<file path="src/rtl/alu_bist.sv">
// alu_bist: LFSR-driven self-test sequencer for the datapath ALU.
// Define ALU_BIST_MISR_EN to build the MISR result signature.
module alu_bist #(
    parameter int unsigned VECTORS_PER_OP = 32,
    parameter logic [31:0] LFSR_SEED      = 32'hACE1_2468,
    parameter logic [31:0] OPERAND_MASK   = 32'hFFFF_FFFF
) (
    input  logic        i_clk,
    input  logic        i_rst_n,
    input  logic        i_start,
    output logic        o_busy,
    output logic        o_done,
    output logic        o_pass,
    output logic [31:0] o_alu_op1,
    output logic [31:0] o_alu_op2,
    output logic [3:0]  o_alu_control,
    input  logic [31:0] i_alu_result,
    input  logic        i_alu_zf,
    output logic [3:0]  o_fail_op,
    output logic [7:0]  o_fail_idx,
    output logic [32:0] o_fail_expected,
    output logic [32:0] o_fail_actual,
    output logic [31:0] o_signature
);

    localparam logic [3:0] ALU_AND  = 4'b0000;
    localparam logic [3:0] ALU_OR   = 4'b0001;
    localparam logic [3:0] ALU_ADD  = 4'b0010;
    localparam logic [3:0] ALU_SUB  = 4'b0110;
    localparam logic [3:0] ALU_SOLT = 4'b0111;
    localparam logic [3:0] ALU_NOR  = 4'b1100;

    localparam logic [31:0] SEED     = (LFSR_SEED == 32'h0) ? 32'h1 : LFSR_SEED;
    localparam logic [7:0]  LAST_IDX = 8'(VECTORS_PER_OP - 1);

    typedef enum logic [1:0] {IDLE, DRIVE, CHECK, DONE} state_t;

    state_t      state;
    state_t      state_nx;
    logic [31:0] lfsr;
    logic [2:0]  op_sel;
    logic [2:0]  op_nx;
    logic [7:0]  idx;
    logic [7:0]  idx_nx;
    logic        wrap;
    logic        last_vec;
    logic        start_ok;
    logic [31:0] exp_res;
    logic [32:0] expected;
    logic [32:0] actual;
    logic        mismatch;

    function automatic logic [31:0] step(input logic [31:0] s);
        step = {1'b0, s[31:1]} ^ (s[0] ? 32'h8020_0003 : 32'h0);
    endfunction

    function automatic logic [3:0] op_code(input logic [2:0] k);
        case (k)
            3'd0:    op_code = ALU_AND;
            3'd1:    op_code = ALU_OR;
            3'd2:    op_code = ALU_ADD;
            3'd3:    op_code = ALU_SUB;
            3'd4:    op_code = ALU_SOLT;
            default: op_code = ALU_NOR;
        endcase
    endfunction

    assign start_ok = i_start && (state == IDLE || state == DONE);
    assign wrap     = (idx == LAST_IDX);
    assign idx_nx   = wrap ? 8'd0 : idx + 8'd1;
    assign op_nx    = wrap ? op_sel + 3'd1 : op_sel;
    assign last_vec = wrap && (op_sel == 3'd5);
    assign o_busy   = (state == DRIVE) || (state == CHECK);
    assign o_done   = (state == DONE);

    // State register
    always_ff @(posedge i_clk or negedge i_rst_n) begin
        if (!i_rst_n) state <= IDLE;
        else          state <= state_nx;
    end

    // Next state: one settle cycle, one compare cycle per vector
    always_comb begin
        state_nx = state;
        unique case (state)
            IDLE, DONE: if (i_start) state_nx = DRIVE;
            DRIVE:      state_nx = CHECK;
            CHECK:      state_nx = last_vec ? DONE : DRIVE;
            default:    state_nx = IDLE;
        endcase
    end

    // Vector generation: LFSR pair per vector, op/index sweep, drive registers
    always_ff @(posedge i_clk or negedge i_rst_n) begin
        if (!i_rst_n) begin
            lfsr          <= 32'h0;
            op_sel        <= 3'd0;
            idx           <= 8'd0;
            o_alu_op1     <= 32'h0;
            o_alu_op2     <= 32'h0;
            o_alu_control <= 4'h0;
        end else if (start_ok) begin
            lfsr          <= step(step(SEED));
            op_sel        <= 3'd0;
            idx           <= 8'd0;
            o_alu_op1     <= SEED & OPERAND_MASK;
            o_alu_op2     <= step(SEED) & OPERAND_MASK;
            o_alu_control <= ALU_AND;
        end else if (state == CHECK && !last_vec) begin
            lfsr          <= step(step(lfsr));
            op_sel        <= op_nx;
            idx           <= idx_nx;
            o_alu_op1     <= lfsr & OPERAND_MASK;
            o_alu_op2     <= step(lfsr) & OPERAND_MASK;
            o_alu_control <= op_code(op_nx);
        end
    end

    // Golden ALU model on the currently driven vector
    always_comb begin
        exp_res = 32'h0;
        case (o_alu_control)
            ALU_AND:  exp_res = o_alu_op1 & o_alu_op2;
            ALU_OR:   exp_res = o_alu_op1 | o_alu_op2;
            ALU_ADD:  exp_res = o_alu_op1 + o_alu_op2;
            ALU_SUB:  exp_res = o_alu_op1 - o_alu_op2;
            ALU_SOLT: exp_res = {31'h0, $signed(o_alu_op1) < $signed(o_alu_op2)};
            ALU_NOR:  exp_res = ~(o_alu_op1 | o_alu_op2);
            default:  exp_res = 32'h0;
        endcase
    end

    assign expected = {exp_res == 32'h0, exp_res};
    assign actual   = {i_alu_zf, i_alu_result};
    assign mismatch = (expected != actual);

    // Pass flag and first-failure capture; o_pass doubles as "no fail yet"
    always_ff @(posedge i_clk or negedge i_rst_n) begin
        if (!i_rst_n) begin
            o_pass          <= 1'b0;
            o_fail_op       <= 4'h0;
            o_fail_idx      <= 8'h0;
            o_fail_expected <= 33'h0;
            o_fail_actual   <= 33'h0;
        end else if (start_ok) begin
            o_pass          <= 1'b1;
            o_fail_op       <= 4'h0;
            o_fail_idx      <= 8'h0;
            o_fail_expected <= 33'h0;
            o_fail_actual   <= 33'h0;
        end else if (state == CHECK && mismatch && o_pass) begin
            o_pass          <= 1'b0;
            o_fail_op       <= o_alu_control;
            o_fail_idx      <= idx;
            o_fail_expected <= expected;
            o_fail_actual   <= actual;
        end
    end

`ifdef ALU_BIST_MISR_EN
    logic [31:0] misr;

    // MISR folds every sampled result into the signature
    always_ff @(posedge i_clk or negedge i_rst_n) begin
        if (!i_rst_n)
            misr <= 32'h0;
        else if (start_ok)
            misr <= 32'h0;
        else if (state == CHECK)
            misr <= step(misr) ^ i_alu_result ^ {31'h0, i_alu_zf};
    end

    assign o_signature = misr;
`else
    assign o_signature = 32'h0;
`endif

endmodule

</file>
<file path="config.mk">
export PLATFORM = asap7
export DESIGN_NAME = alu_bist
export DESIGN_NICKNAME = d
export VERILOG_FILES = /design/src/rtl/alu_bist.sv
export SDC_FILE = /design/constraint.sdc
export NUM_CORES = 1
export LEC_CHECK = 0
export BUFFER_PORTS_ARGS = -buffer_cell BUFx2_ASAP7_75t_R
export CAP_MARGIN = 25
export CELL_PAD_IN_SITES_DETAIL_PLACEMENT = 1
export CELL_PAD_IN_SITES_GLOBAL_PLACEMENT = 1
export CORE_MARGIN = 2.5
export CORE_UTILIZATION = 42
export CORNER = WC
export DETAILED_ROUTE_END_ITERATION = 7
export PLACE_DENSITY_LB_ADDON = 0.12
export SYNTH_ARGS = -nofsm -noshare
export SYNTH_HDL_FRONTEND = slang
export SYNTH_SLANG_ARGS = --single-unit
</file>
<file path="constraint.sdc">
# times in ps, capacitances in fF
create_clock -name i_clk -period 950 [get_ports i_clk]
set_clock_uncertainty 10 [all_clocks]
set_input_delay 47.5 -clock i_clk [delete_from_list [all_inputs] [get_ports i_clk]]
set_output_delay 47.5 -clock i_clk [all_outputs]
set_load 0.5 [all_outputs]
</file>
==> impl_metrics.json, run 1 <==
{
  "ys_ff_latch": 134,
  "drt_iter0_drc": 417,
  "min_path_cells": 2,
  "clkLatencyLatePin_ps": 120,
  "viasPerCell": 7.879,
  "first_global_vias": 16597,
  "cts_max_level": 4,
  "grt-ovfl-total": 0,
  "fp.dieW_um": 27.42,
  "syn_area_per_cell_um2": 0.1219,
  "placementRows": 82,
  "status": "finished, violations left",
  "dp_hpwl_um": 5472,
  "globalplace.congestion": 0.6187,
  "fin_crit_sh": 1.044,
  "antenna_cells": 0,
  "rr_worst_depth": 18,
  "cts_buffers": 17,
  "critPathBufInv": 3,
  "cpMostUsedCell": "OA21x2",
  "cts_tree": "built",
  "cpMaxStageDelayCell": "DFFASRHQNx1",
  "total_power_mw": 0.2859,
  "grt_pass1_wl_um": 10150,
  "area_growth_pct": 19.40,
  "sequentialPowerShare": 0.308,
  "clk_pin_slew_ps": 19,
  "fmax_mhz": 1008,
  "fin_nets": 2203,
  "maxCapViolCount": 0,
  "post-route-drc-count": 0,
  "hold_end": "state[1]",
  "netlist_area_um2": 211.2,
  "worst_ep_arrival_time_ps": 1087,
  "die_h_um": 27.42,
  "violations": "setup timing",
  "port_buffers": 184,
  "synth_cells": 1732,
  "slew_headroom": 0.3355,
  "dr.pass1.iters": 4,
  "initial_utilization": 0.4267,
  "finalSetupTns_ps": -2572,
  "ir_drop_mv": 0.9494,
  "cts_root_buf": "BUFx8",
  "worst_pin_slew_ps": 212.6,
  "critPathLaunchType": "flop",
  "min_path_type": "in -> reg",
  "die_area_um2": 752.1,
  "power_frac_comb": 0.072,
  "finalSetupViolations": 79,
  "switching_power_mw": 0.07805,
  "crit_required_ps": 1045,
  "cp_cell_sequence": "NOR2x1 -> FAx1 -> BUFx3 -> OA21x2 -> AO21x2 -> OA211x2 -> OA21x2 -> XNOR2x1 -> AO221x1 -> OR3x1 -> OR5x1 -> OR3x1 -> OA21x2 -> OR4x2 -> BUFx12f -> BUFx12f -> AND3x1 -> AO21x1",
  "p_per_area_nw_per_um2": 1134,
  "async_reset_ff_frac": 1.000,
  "ys_seq_area_frac": 0.2405,
  "layout_setup_ws_ps": -41.65,
  "rsz0062_at_grt": "yes",
  "finalHoldViolations": 0,
  "drtAntennaViolNets": 0,
  "drive_gt1_frac": 0.4373,
  "p_int_mw": 0.2040,
  "coreArea_um2": 495.0,
  "io_pins": 217,
  "r2r-end": "o_fail_actual[14]",
  "holdWs_ps": 24.89,
  "clockPowerShare": 0.620,
  "swShare": 0.2730,
  "final_cell_mix": "BUFx2, INVx1, AO21x1",
  "slowest_delay_ps": 113,
  "totalWireLength_um": 6942,
  "crit_family": "compound AO/OA/AOI/OAI gates",
  "clock_path_buffers": 2,
  "ff2ff_setup_slack_ps": -42,
  "ys_warn_count": 1,
  "critPathKind": "reg -> reg",
  "n_fill_cell": 3598,
  "ys.flop_type": "DFFASRHQNx1",
  "worst-path-max-fanout": 38,
  "worst_r2r_startpoint": "o_alu_op2[0]",
  "cp-end-kind": "flop",
  "vias": 18444,
  "hp-start": "i_start",
  "p_leak_nw": 3838,
  "cts.sinks": 134,
  "finalMaxSlewViolations": 0,
  "period_needed_ps": 991.7,
  "layout.cells.most_common": "BUFx2",
  "grt.total_usage": 0.1076,
  "synth_cell_type_count": 52,
  "grt_max_degree": 78,
  "routedWlPerCell_um": 2.965
}
cells by family (layout without fill, tap and decap cells):
logic type	after synthesis	in the layout	synth area share
fa+ha+maj	34	34	0.02182
simple gates	513	513	0.2303
flops	134	134	0.2405
xor+xnor	125	125	0.09548
buf+inv	427	708	0.1334
compound gates	497	497	0.2780
other cells	2	166	0.0004142
area by class of cell:
cell class	instances	area, µm²	share of cell area
multi-input cells	1169	132.2	0.5244
flip-flops and latches	134	50.80	0.2014
clock inverters	11	1.516	0.006013
tie cells	166	7.261	0.02879
repair buffers	508	41.96	0.1664
clock buffers	20	5.890	0.02336
inverters	169	7.727	0.03064
well taps	164	4.782	0.01897
state kept, by name, indices dropped and copies added, names as in the netlist:
name             count
idx                  8
op_sel               3
o_pass               1
o_fail_expected     33
o_alu_op1           31
o_alu_control        4
lfsr                 3
o_fail_op            4
o_alu_op2            4
o_fail_idx           8
o_fail_actual       33
state                2
cell usage after synthesis, types with 12 or more instances:
| master | n | share of area |
|---|---|---|
| AND4x1 | 40 | 0.019 |
| XNOR2x2 | 78 | 0.059 |
| OA22x2 | 14 | 0.0097 |
| AO22x1 | 17 | 0.011 |
| OAI21x1 | 55 | 0.030 |
| OA21x2 | 57 | 0.028 |
| AND3x1 | 106 | 0.044 |
| BUFx3 | 26 | 0.011 |
| BUFx2 | 213 | 0.074 |
| DFFASRHQNx1 | 134 | 0.24 |
| AO221x1 | 39 | 0.027 |
| AOI22x1 | 14 | 0.0097 |
| AND5x1 | 14 | 0.0077 |
| XOR2x2 | 39 | 0.030 |
| AO21x1 | 147 | 0.061 |
| OR5x1 | 14 | 0.0077 |
| AO32x1 | 39 | 0.022 |
| AOI21x1 | 39 | 0.022 |
| OR3x1 | 65 | 0.027 |
| AND2x2 | 94 | 0.039 |
| MAJx2 | 32 | 0.020 |
| OR2x2 | 20 | 0.0083 |
| INVx2 | 19 | 0.0052 |
| NAND3x1 | 12 | 0.0091 |
| INVx1 | 148 | 0.031 |
| NOR3x1 | 13 | 0.0099 |
| NAND2x1 | 66 | 0.027 |
| NOR2x1 | 36 | 0.015 |
| OR4x1 | 31 | 0.015 |
| OA211x2 | 25 | 0.014 |
power by group through the flow:
stage          Combinational, mW  Clock (mW)  Sequential, mW
2_1_floorplan             0.0109           0          0.0899
3_3_place_gp              0.0160           0          0.0899
3_5_place_dp              0.0160           0          0.0899
4_1_cts                   0.0200       0.180          0.0880
5_1_grt                   0.0217       0.185          0.0879
6_report                  0.0205       0.177          0.0880
timing repair:
item,4_1_cts,5_1_grt
hold buffers,69,1
setup buffers,7,3
cloned,0,0
endpoints found under the hold margin,93,1
setup endpoints to repair,79,79
pin swaps,2,4
how the worst max path moves through the flow:
| stage | from | endpoint | cells past startpoint |
|---|---|---|---|
| 5_1_grt | o_alu_op2[0] | o_fail_actual[1] | 18 |
| 2_1_floorplan | o_alu_op1[0] | o_fail_expected[30] | 17 |
| 3_3_place_gp | o_alu_op1[1] | o_fail_expected[32] | 15 |
| 6_report | o_alu_op2[0] | o_fail_actual[14] | 18 |
| 3_5_place_dp | o_alu_op1[1] | o_fail_actual[1] | 17 |
| 4_1_cts | o_alu_op2[0] | o_fail_expected[32] | 17 |
per-stage QoR:
stage	instance area, µm²	util	setup slack, ps	instances
final	252.2	0.5095	-41.65	2341
after global routing	252.2	0.5095	-62.94	2341
after CTS	251.5	0.5081	-36.27	2337
after detailed placement	237.9	0.4807	-56.93	2230
after global placement	237.9	0.4807	-44.43	2230
after floorplan	219.2	-	-36.82	1896
metal layers:
layer  share of wire  global-route usage  wire (µm)  up-vias
M4              0.11             0.04419        784      140
M1                 -                   -          -     6718
M3              0.46              0.2064       3202     1178
M7                 0                   0          0        -
M5             0.026             0.02344        182        0
M6                 0                   0          0        0
M2              0.40              0.2507       2772    10408
Power figures use the tool's default switching activity.
==> run 2: changes to the inputs <==
--- a/config.mk
+++ b/config.mk
@@ -10,7 +10,7 @@
 export CELL_PAD_IN_SITES_DETAIL_PLACEMENT = 1
 export CELL_PAD_IN_SITES_GLOBAL_PLACEMENT = 1
 export CORE_MARGIN = 2.5
-export CORE_UTILIZATION = 42
+export CORE_UTILIZATION = 47
 export CORNER = WC
 export DETAILED_ROUTE_END_ITERATION = 7
 export PLACE_DENSITY_LB_ADDON = 0.12
==> constraint.sdc (replaced) <==
# times in ps, capacitances in fF
create_clock -name i_clk -period 1140 [get_ports i_clk]
set_clock_uncertainty 10 [all_clocks]
set_input_delay 57 -clock i_clk [delete_from_list [all_inputs] [get_ports i_clk]]
set_output_delay 57 -clock i_clk [all_outputs]
set_load 0.5 [all_outputs]
==> run 2 against run 1 <==
Cell area fell by 7.2%. Hold slack got worse by 9.7 ps. Register-to-register slack improved by 81 ps. Utilization rose by 2.3 points. Critical path depth fell by 3. Wire length fell by 3.5%. The run now ends clean. First-iteration DRC count rose by 1.9%. Critical endpoint is now o_fail_idx[7]. Power fell by 28%. Largest cell class unchanged. Clock-buffer cell count rose by 2. Worst setup slack improved by 81 ps. Fmax fell by 9.9%. Sequential power fell by 17%.
==> impl_metrics.json, run 2 (synthesis gave the netlist of run 1 again) <==
{
  "status": "complete, no violations",
  "post-route-drc-count": 0,
  "initial_utilization": 0.4811,
  "vias": 17995,
  "finalSetupViolations": 0,
  "rsz0062_at_grt": "no",
  "crit_required_ps": 1228,
  "p_leak_nw": 3306,
  "globalplace.congestion": 0.6043,
  "wl_m4_um": 757,
  "finalHoldViolations": 0,
  "routedWlPerCell_um": 3.098,
  "area_growth_pct": 10.76,
  "worst_ep_arrival_time_ps": 1189,
  "finalMaxSlewViolations": 0,
  "ir_drop_mv": 0.9340,
  "first_global_vias": 15731,
  "dp_hpwl_um": 5089,
  "cts_buffers": 17,
  "layout.cells.most_common": "BUFx2",
  "critPathKind": "reg -> reg",
  "die_h_um": 26.20,
  "die_area_um2": 686.3,
  "min_path_type": "in -> async",
  "fmax_mhz": 908.4,
  "sequentialPowerShare": 0.355,
  "io_pins": 217,
  "worst-path-max-fanout": 32,
  "cts_tree": "built",
  "period_needed_ps": 1101,
  "cp-end-kind": "flop",
  "final_cell_mix": "BUFx2, INVx1, AO21x1",
  "clock_path_buffers": 2,
  "fp.dieW_um": 26.20,
  "holdWs_ps": 15.18,
  "fin_crit_sh": 0.9656,
  "drive_gt1_frac": 0.3892,
  "fin_nets": 2034,
  "drtAntennaViolNets": 0,
  "grt_pass1_wl_um": 9721,
  "antenna_cells": 0,
  "maxCapViolCount": 0,
  "worst_pin_slew_ps": 224.6,
  "port_buffers": 184,
  "finalSetupTns_ps": 0,
  "clockPowerShare": 0.562,
  "cts_setup_buffers": 0,
  "top_regs": "o_fail_actual x33, o_fail_expected x33, o_alu_op1 x31",
  "swShare": 0.2893,
  "totalWireLength_um": 6701,
  "p_int_mw": 0.1430,
  "fin_util": 0.5329,
  "slew_headroom": 0.2982,
  "cts_root_buf": "BUFx4",
  "p_per_area_nw_per_um2": 879.8,
  "wl_m3_um": 3185,
  "cts.sinks": 134,
  "viasPerCell": 8.319,
  "placementRows": 77,
  "grt-ovfl-total": 0,
  "switching_power_mw": 0.05953,
  "grt_max_degree": 78,
  "cts_max_level": 4,
  "clk_pin_slew_ps": 25,
  "critPathLaunchType": "flop",
  "wl_m2_um": 2568,
  "grt.total_usage": 0.1139,
  "dr.pass1.iters": 4,
  "coreArea_um2": 439.0,
  "clkLatencyLatePin_ps": 136,
  "power_frac_comb": 0.083,
  "drt_iter0_drc": 425
}
run 2: cell types whose count changed in the layout (fill, tap and decap cells not counted), sizes merged:
cell  previous run  this run
BUF            528       361
INV            178       177
run 2: path summary, 6_finish.rpt:
path	startpoint	end	slack [ps]	cells after the start
max in group asynchronous	i_rst_n	o_alu_op1[21]	1006	5
max	o_alu_op1[1]	o_fail_idx[7]	39	15
min reg2reg	lfsr[21]	o_alu_op1[21]	74	1
min	i_rst_n	o_fail_expected[4]	15	5
max reg2reg	o_alu_op1[1]	o_fail_idx[7]	39	15
min in group i_clk	i_alu_result[28]	o_fail_actual[28]	16	5
run 2: layout make-up:
class,instances,area [µm²]
clock buffer,22,4.228
clock inverter,10,1.429
fill,3251,205.1
inverter,169,7.727
multi-input combinational,1169,132.1
sequential,134,50.80
tap,154,4.491
tie,166,7.261
timing repair buffer,339,25.84
run 2: power by group through the flow:
stage                     sequential [mW]  clock, mW  combinational [mW]
after floorplan                    0.0749          0             0.00950
after global placement             0.0750          0              0.0131
after detailed placement           0.0750          0              0.0131
after CTS                          0.0731      0.117              0.0166
after global routing               0.0731      0.122              0.0180
final                              0.0732      0.116              0.0170
run 2: metrics by stage:
stage	worst slack, ps	total power [mW]	cells	cell area, µm²
2_1_floorplan	100.0	0.08445	1896	218.4
6_report	39.17	0.2058	2163	233.9
3_3_place_gp	64.29	0.08806	2060	223.0
4_1_cts	53.03	0.2071	2163	233.9
3_5_place_dp	55.65	0.08806	2060	223.0
5_1_grt	22.74	0.2126	2163	233.9
run 2: what timing repair did:
item | 4_1_cts | 5_1_grt
setup endpoints to repair | 0 | 0
hold endpoints to repair | 106 | 0
hold buffers | 71 | 0
run 2: worst max-delay path: stages (launching register included):
cell and delay (ps):
DFFASRHQNx1 115, BUFx2 68, OA22x2 53, OR4x1 79
AOI22x1 50, AO221x1 71, XNOR2x2 59, AO221x1 66
OR5x1 79, OR4x1 64, OR3x1 60, OA21x2 41
OR4x2 84, BUFx3 68, AO221x1 67, OAI21x1 16
run 2: metal layers:
metal | vias up | track usage
M6 | 0 | 0
M1 | 6382 | -
M2 | 10222 | 0.2702
M4 | 153 | 0.03450
M5 | 6 | 0.02436
M3 | 1232 | 0.2245
M7 | - | 0
==> run 3: changes to the inputs <==
--- a/config.mk
+++ b/config.mk
@@ -5,14 +5,14 @@
 export SDC_FILE = /design/constraint.sdc
 export NUM_CORES = 1
 export LEC_CHECK = 0
-export BUFFER_PORTS_ARGS = -buffer_cell BUFx2_ASAP7_75t_R
 export CAP_MARGIN = 25
 export CELL_PAD_IN_SITES_DETAIL_PLACEMENT = 1
 export CELL_PAD_IN_SITES_GLOBAL_PLACEMENT = 1
 export CORE_MARGIN = 2.5
-export CORE_UTILIZATION = 47
+export CORE_UTILIZATION = 51
 export CORNER = WC
 export DETAILED_ROUTE_END_ITERATION = 7
+export DONT_BUFFER_PORTS = 1
 export PLACE_DENSITY_LB_ADDON = 0.12
 export SYNTH_ARGS = -nofsm -noshare
 export SYNTH_HDL_FRONTEND = slang
==> run 3 against run 2 <==
Hold slack worse by 2.8 ps. Die area shrank 6.4%. Worst setup slack got worse by 21 ps. Largest cell class unchanged. First-iteration DRC count up 43%. Non-clock buffer count is 131 lower. Sequential power barely moved.
==> impl_metrics.json, run 3 (synthesis gave the netlist of run 1 again) <==
{
  "ir_drop_mv": 0.9599,
  "finalSetupTns_ps": 0,
  "cts_max_level": 4,
  "port_buffers": 0,
  "finalHoldViolations": 0,
  "worst_r2r_startpoint": "o_alu_op1[9]",
  "critPathBufInv": 4,
  "grt.total_usage": 0.1221,
  "placementRows": 74,
  "maxCapViolCount": 0,
  "placed_area_um2": 209.0,
  "top_regs": "o_fail_actual x33, o_fail_expected x33, o_alu_op1 x31",
  "finalMaxSlewViolations": 0,
  "cpMostUsedCell": "XNOR2x2",
  "die_area_um2": 642.6,
  "critPathLaunchType": "flop",
  "hp-start": "i_alu_result[31]",
  "p_per_area_nw_per_um2": 900.5,
  "routedWlPerCell_um": 3.321,
  "min_path_type": "in -> reg",
  "drtAntennaViolNets": 0,
  "area_growth_pct": 6.027,
  "status": "complete, no violations",
  "cp-end-kind": "flop",
  "crit_family": "simple AND/OR/NAND/NOR gates",
  "cts_root_buf": "BUFx4",
  "clk_pin_slew_ps": 26,
  "grt-ovfl-total": 0,
  "cpMaxStageDelayCell": "DFFASRHQNx1",
  "cts.sinks": 134,
  "grt_pass1_wl_um": 9789,
  "r2r-end": "o_fail_actual[8]",
  "fp.dieW_um": 25.35,
  "layout.cells.most_common": "BUFx2",
  "vias": 17649,
  "ff2ff_setup_slack_ps": 18,
  "grt_max_degree": 124,
  "min_path_cells": 5,
  "die_h_um": 25.35,
  "final_cell_mix": "BUFx2, INVx1, AO21x1",
  "dr.pass1.iters": 4,
  "cts_tree": "built",
  "hold_end": "o_fail_actual[31]",
  "finalSetupViolations": 0,
  "dp_hpwl_um": 4918,
  "viasPerCell": 8.711,
  "worst-path-max-fanout": 47,
  "period_needed_ps": 1122,
  "finalNonFillerCells": 2026,
  "layout_setup_ws_ps": 17.72,
  "worst_ep_arrival_time_ps": 1238,
  "p_leak_nw": 3099,
  "slew_headroom": 0.07631,
  "totalWireLength_um": 6728,
  "coreArea_um2": 405.7,
  "fin_crit_sh": 0.9845,
  "stdcell_area_um2": 223.9,
  "place_inst": 1871,
  "antenna_cells": 0,
  "first_global_vias": 15490,
  "clkLatencyLatePin_ps": 138,
  "post-route-drc-count": 0,
  "initial_utilization": 0.5206,
  "path_depth": 17,
  "drt_iter0_drc": 606,
  "slowest_delay_ps": 124,
  "crit_required_ps": 1256,
  "globalplace.congestion": 0.6167,
  "io_pins": 217,
  "fin_nets": 1903,
  "fmax_mhz": 891.0,
  "worst_pin_slew_ps": 295.6,
  "clock_path_buffers": 2,
  "drive_gt1_frac": 0.3466,
  "cp_cell_sequence": "BUFx6f -> XNOR2x2 -> AND4x1 -> AND2x2 -> AO221x1 -> XNOR2x2 -> AOI211x1 -> XNOR2x2 -> OR4x1 -> AO211x2 -> OR4x1 -> OR4x2 -> BUFx4 -> AND3x1 -> BUFx2 -> AO21x1 -> BUFx2",
  "cts_buffers": 17,
  "dp_slack_ps": 57.47,
  "rsz0062_at_grt": "no",
  "rr_worst_depth": 17,
  "worstSetupStartpoint": "o_alu_op1[9]",
  "critPathKind": "reg -> reg"
}
[run 3: changes by cell type in the layout (fill, tap and decap cells not counted), sizes merged]
cell,before,now
BUF,361,227
INV,177,179
CKINVDC,2,3
[run 3: layout make-up]
cell class,count,area (µm²)
Clock inverter,13,1.983
Multi-Input combinational cell,1169,132.1
Tap cell,148,4.316
Inverter,169,7.727
Timing Repair Buffer,208,15.92
Clock buffer,19,3.776
Fill cell,3027,181.8
Tie cell,166,7.261
Sequential cell,134,50.80
[run 3: per-layer routing]
metal	wire length (µm)	track usage
M6	0	0
M5	165	0.02453
M2	2376	0.2785
M4	932	0.04955
M3	3254	0.2416
M7	0	0
[run 3: power by group]
group	internal, mW	total [mW]	switching [mW]
combinational	0.00362	0.0133	0.00699
clock	0.0603	0.115	0.0548
sequential	0.0728	0.0731	0
total	0.137	0.202	0.0618
[run 3: worst max path at each step]
stage	endpoint	slack (ps)
after floorplan	o_fail_expected[30]	100
after global placement	o_fail_idx[6]	72
after detailed placement	o_fail_idx[6]	57
after CTS	o_fail_actual[5]	26
after global routing	o_fail_actual[4]	1
final	o_fail_actual[8]	18
[run 3: worst min-delay path, cell delays in order]
cell,delay [ps]
BUFx2,25
AND3x1,22
BUFx2,26
AO21x1,25
BUFx2,27
[run 3: metrics by stage]
step,hold WS (ps),total power [mW],utilization
finish,12.41,0.2016,0.5520
global route,-0.2051,0.2076,0.5520
CTS,0.1010,0.2009,0.5490
detailed placement,23.76,0.08226,0.5151
global placement,23.92,0.08226,0.5151
floorplan,18.75,0.08445,-
[run 3: repair_timing]
action,4_1_cts,5_1_grt
setup endpoints to repair,0,15
hold buffers,107,10
endpoints found under the hold margin,207,10
setup buffers,0,6
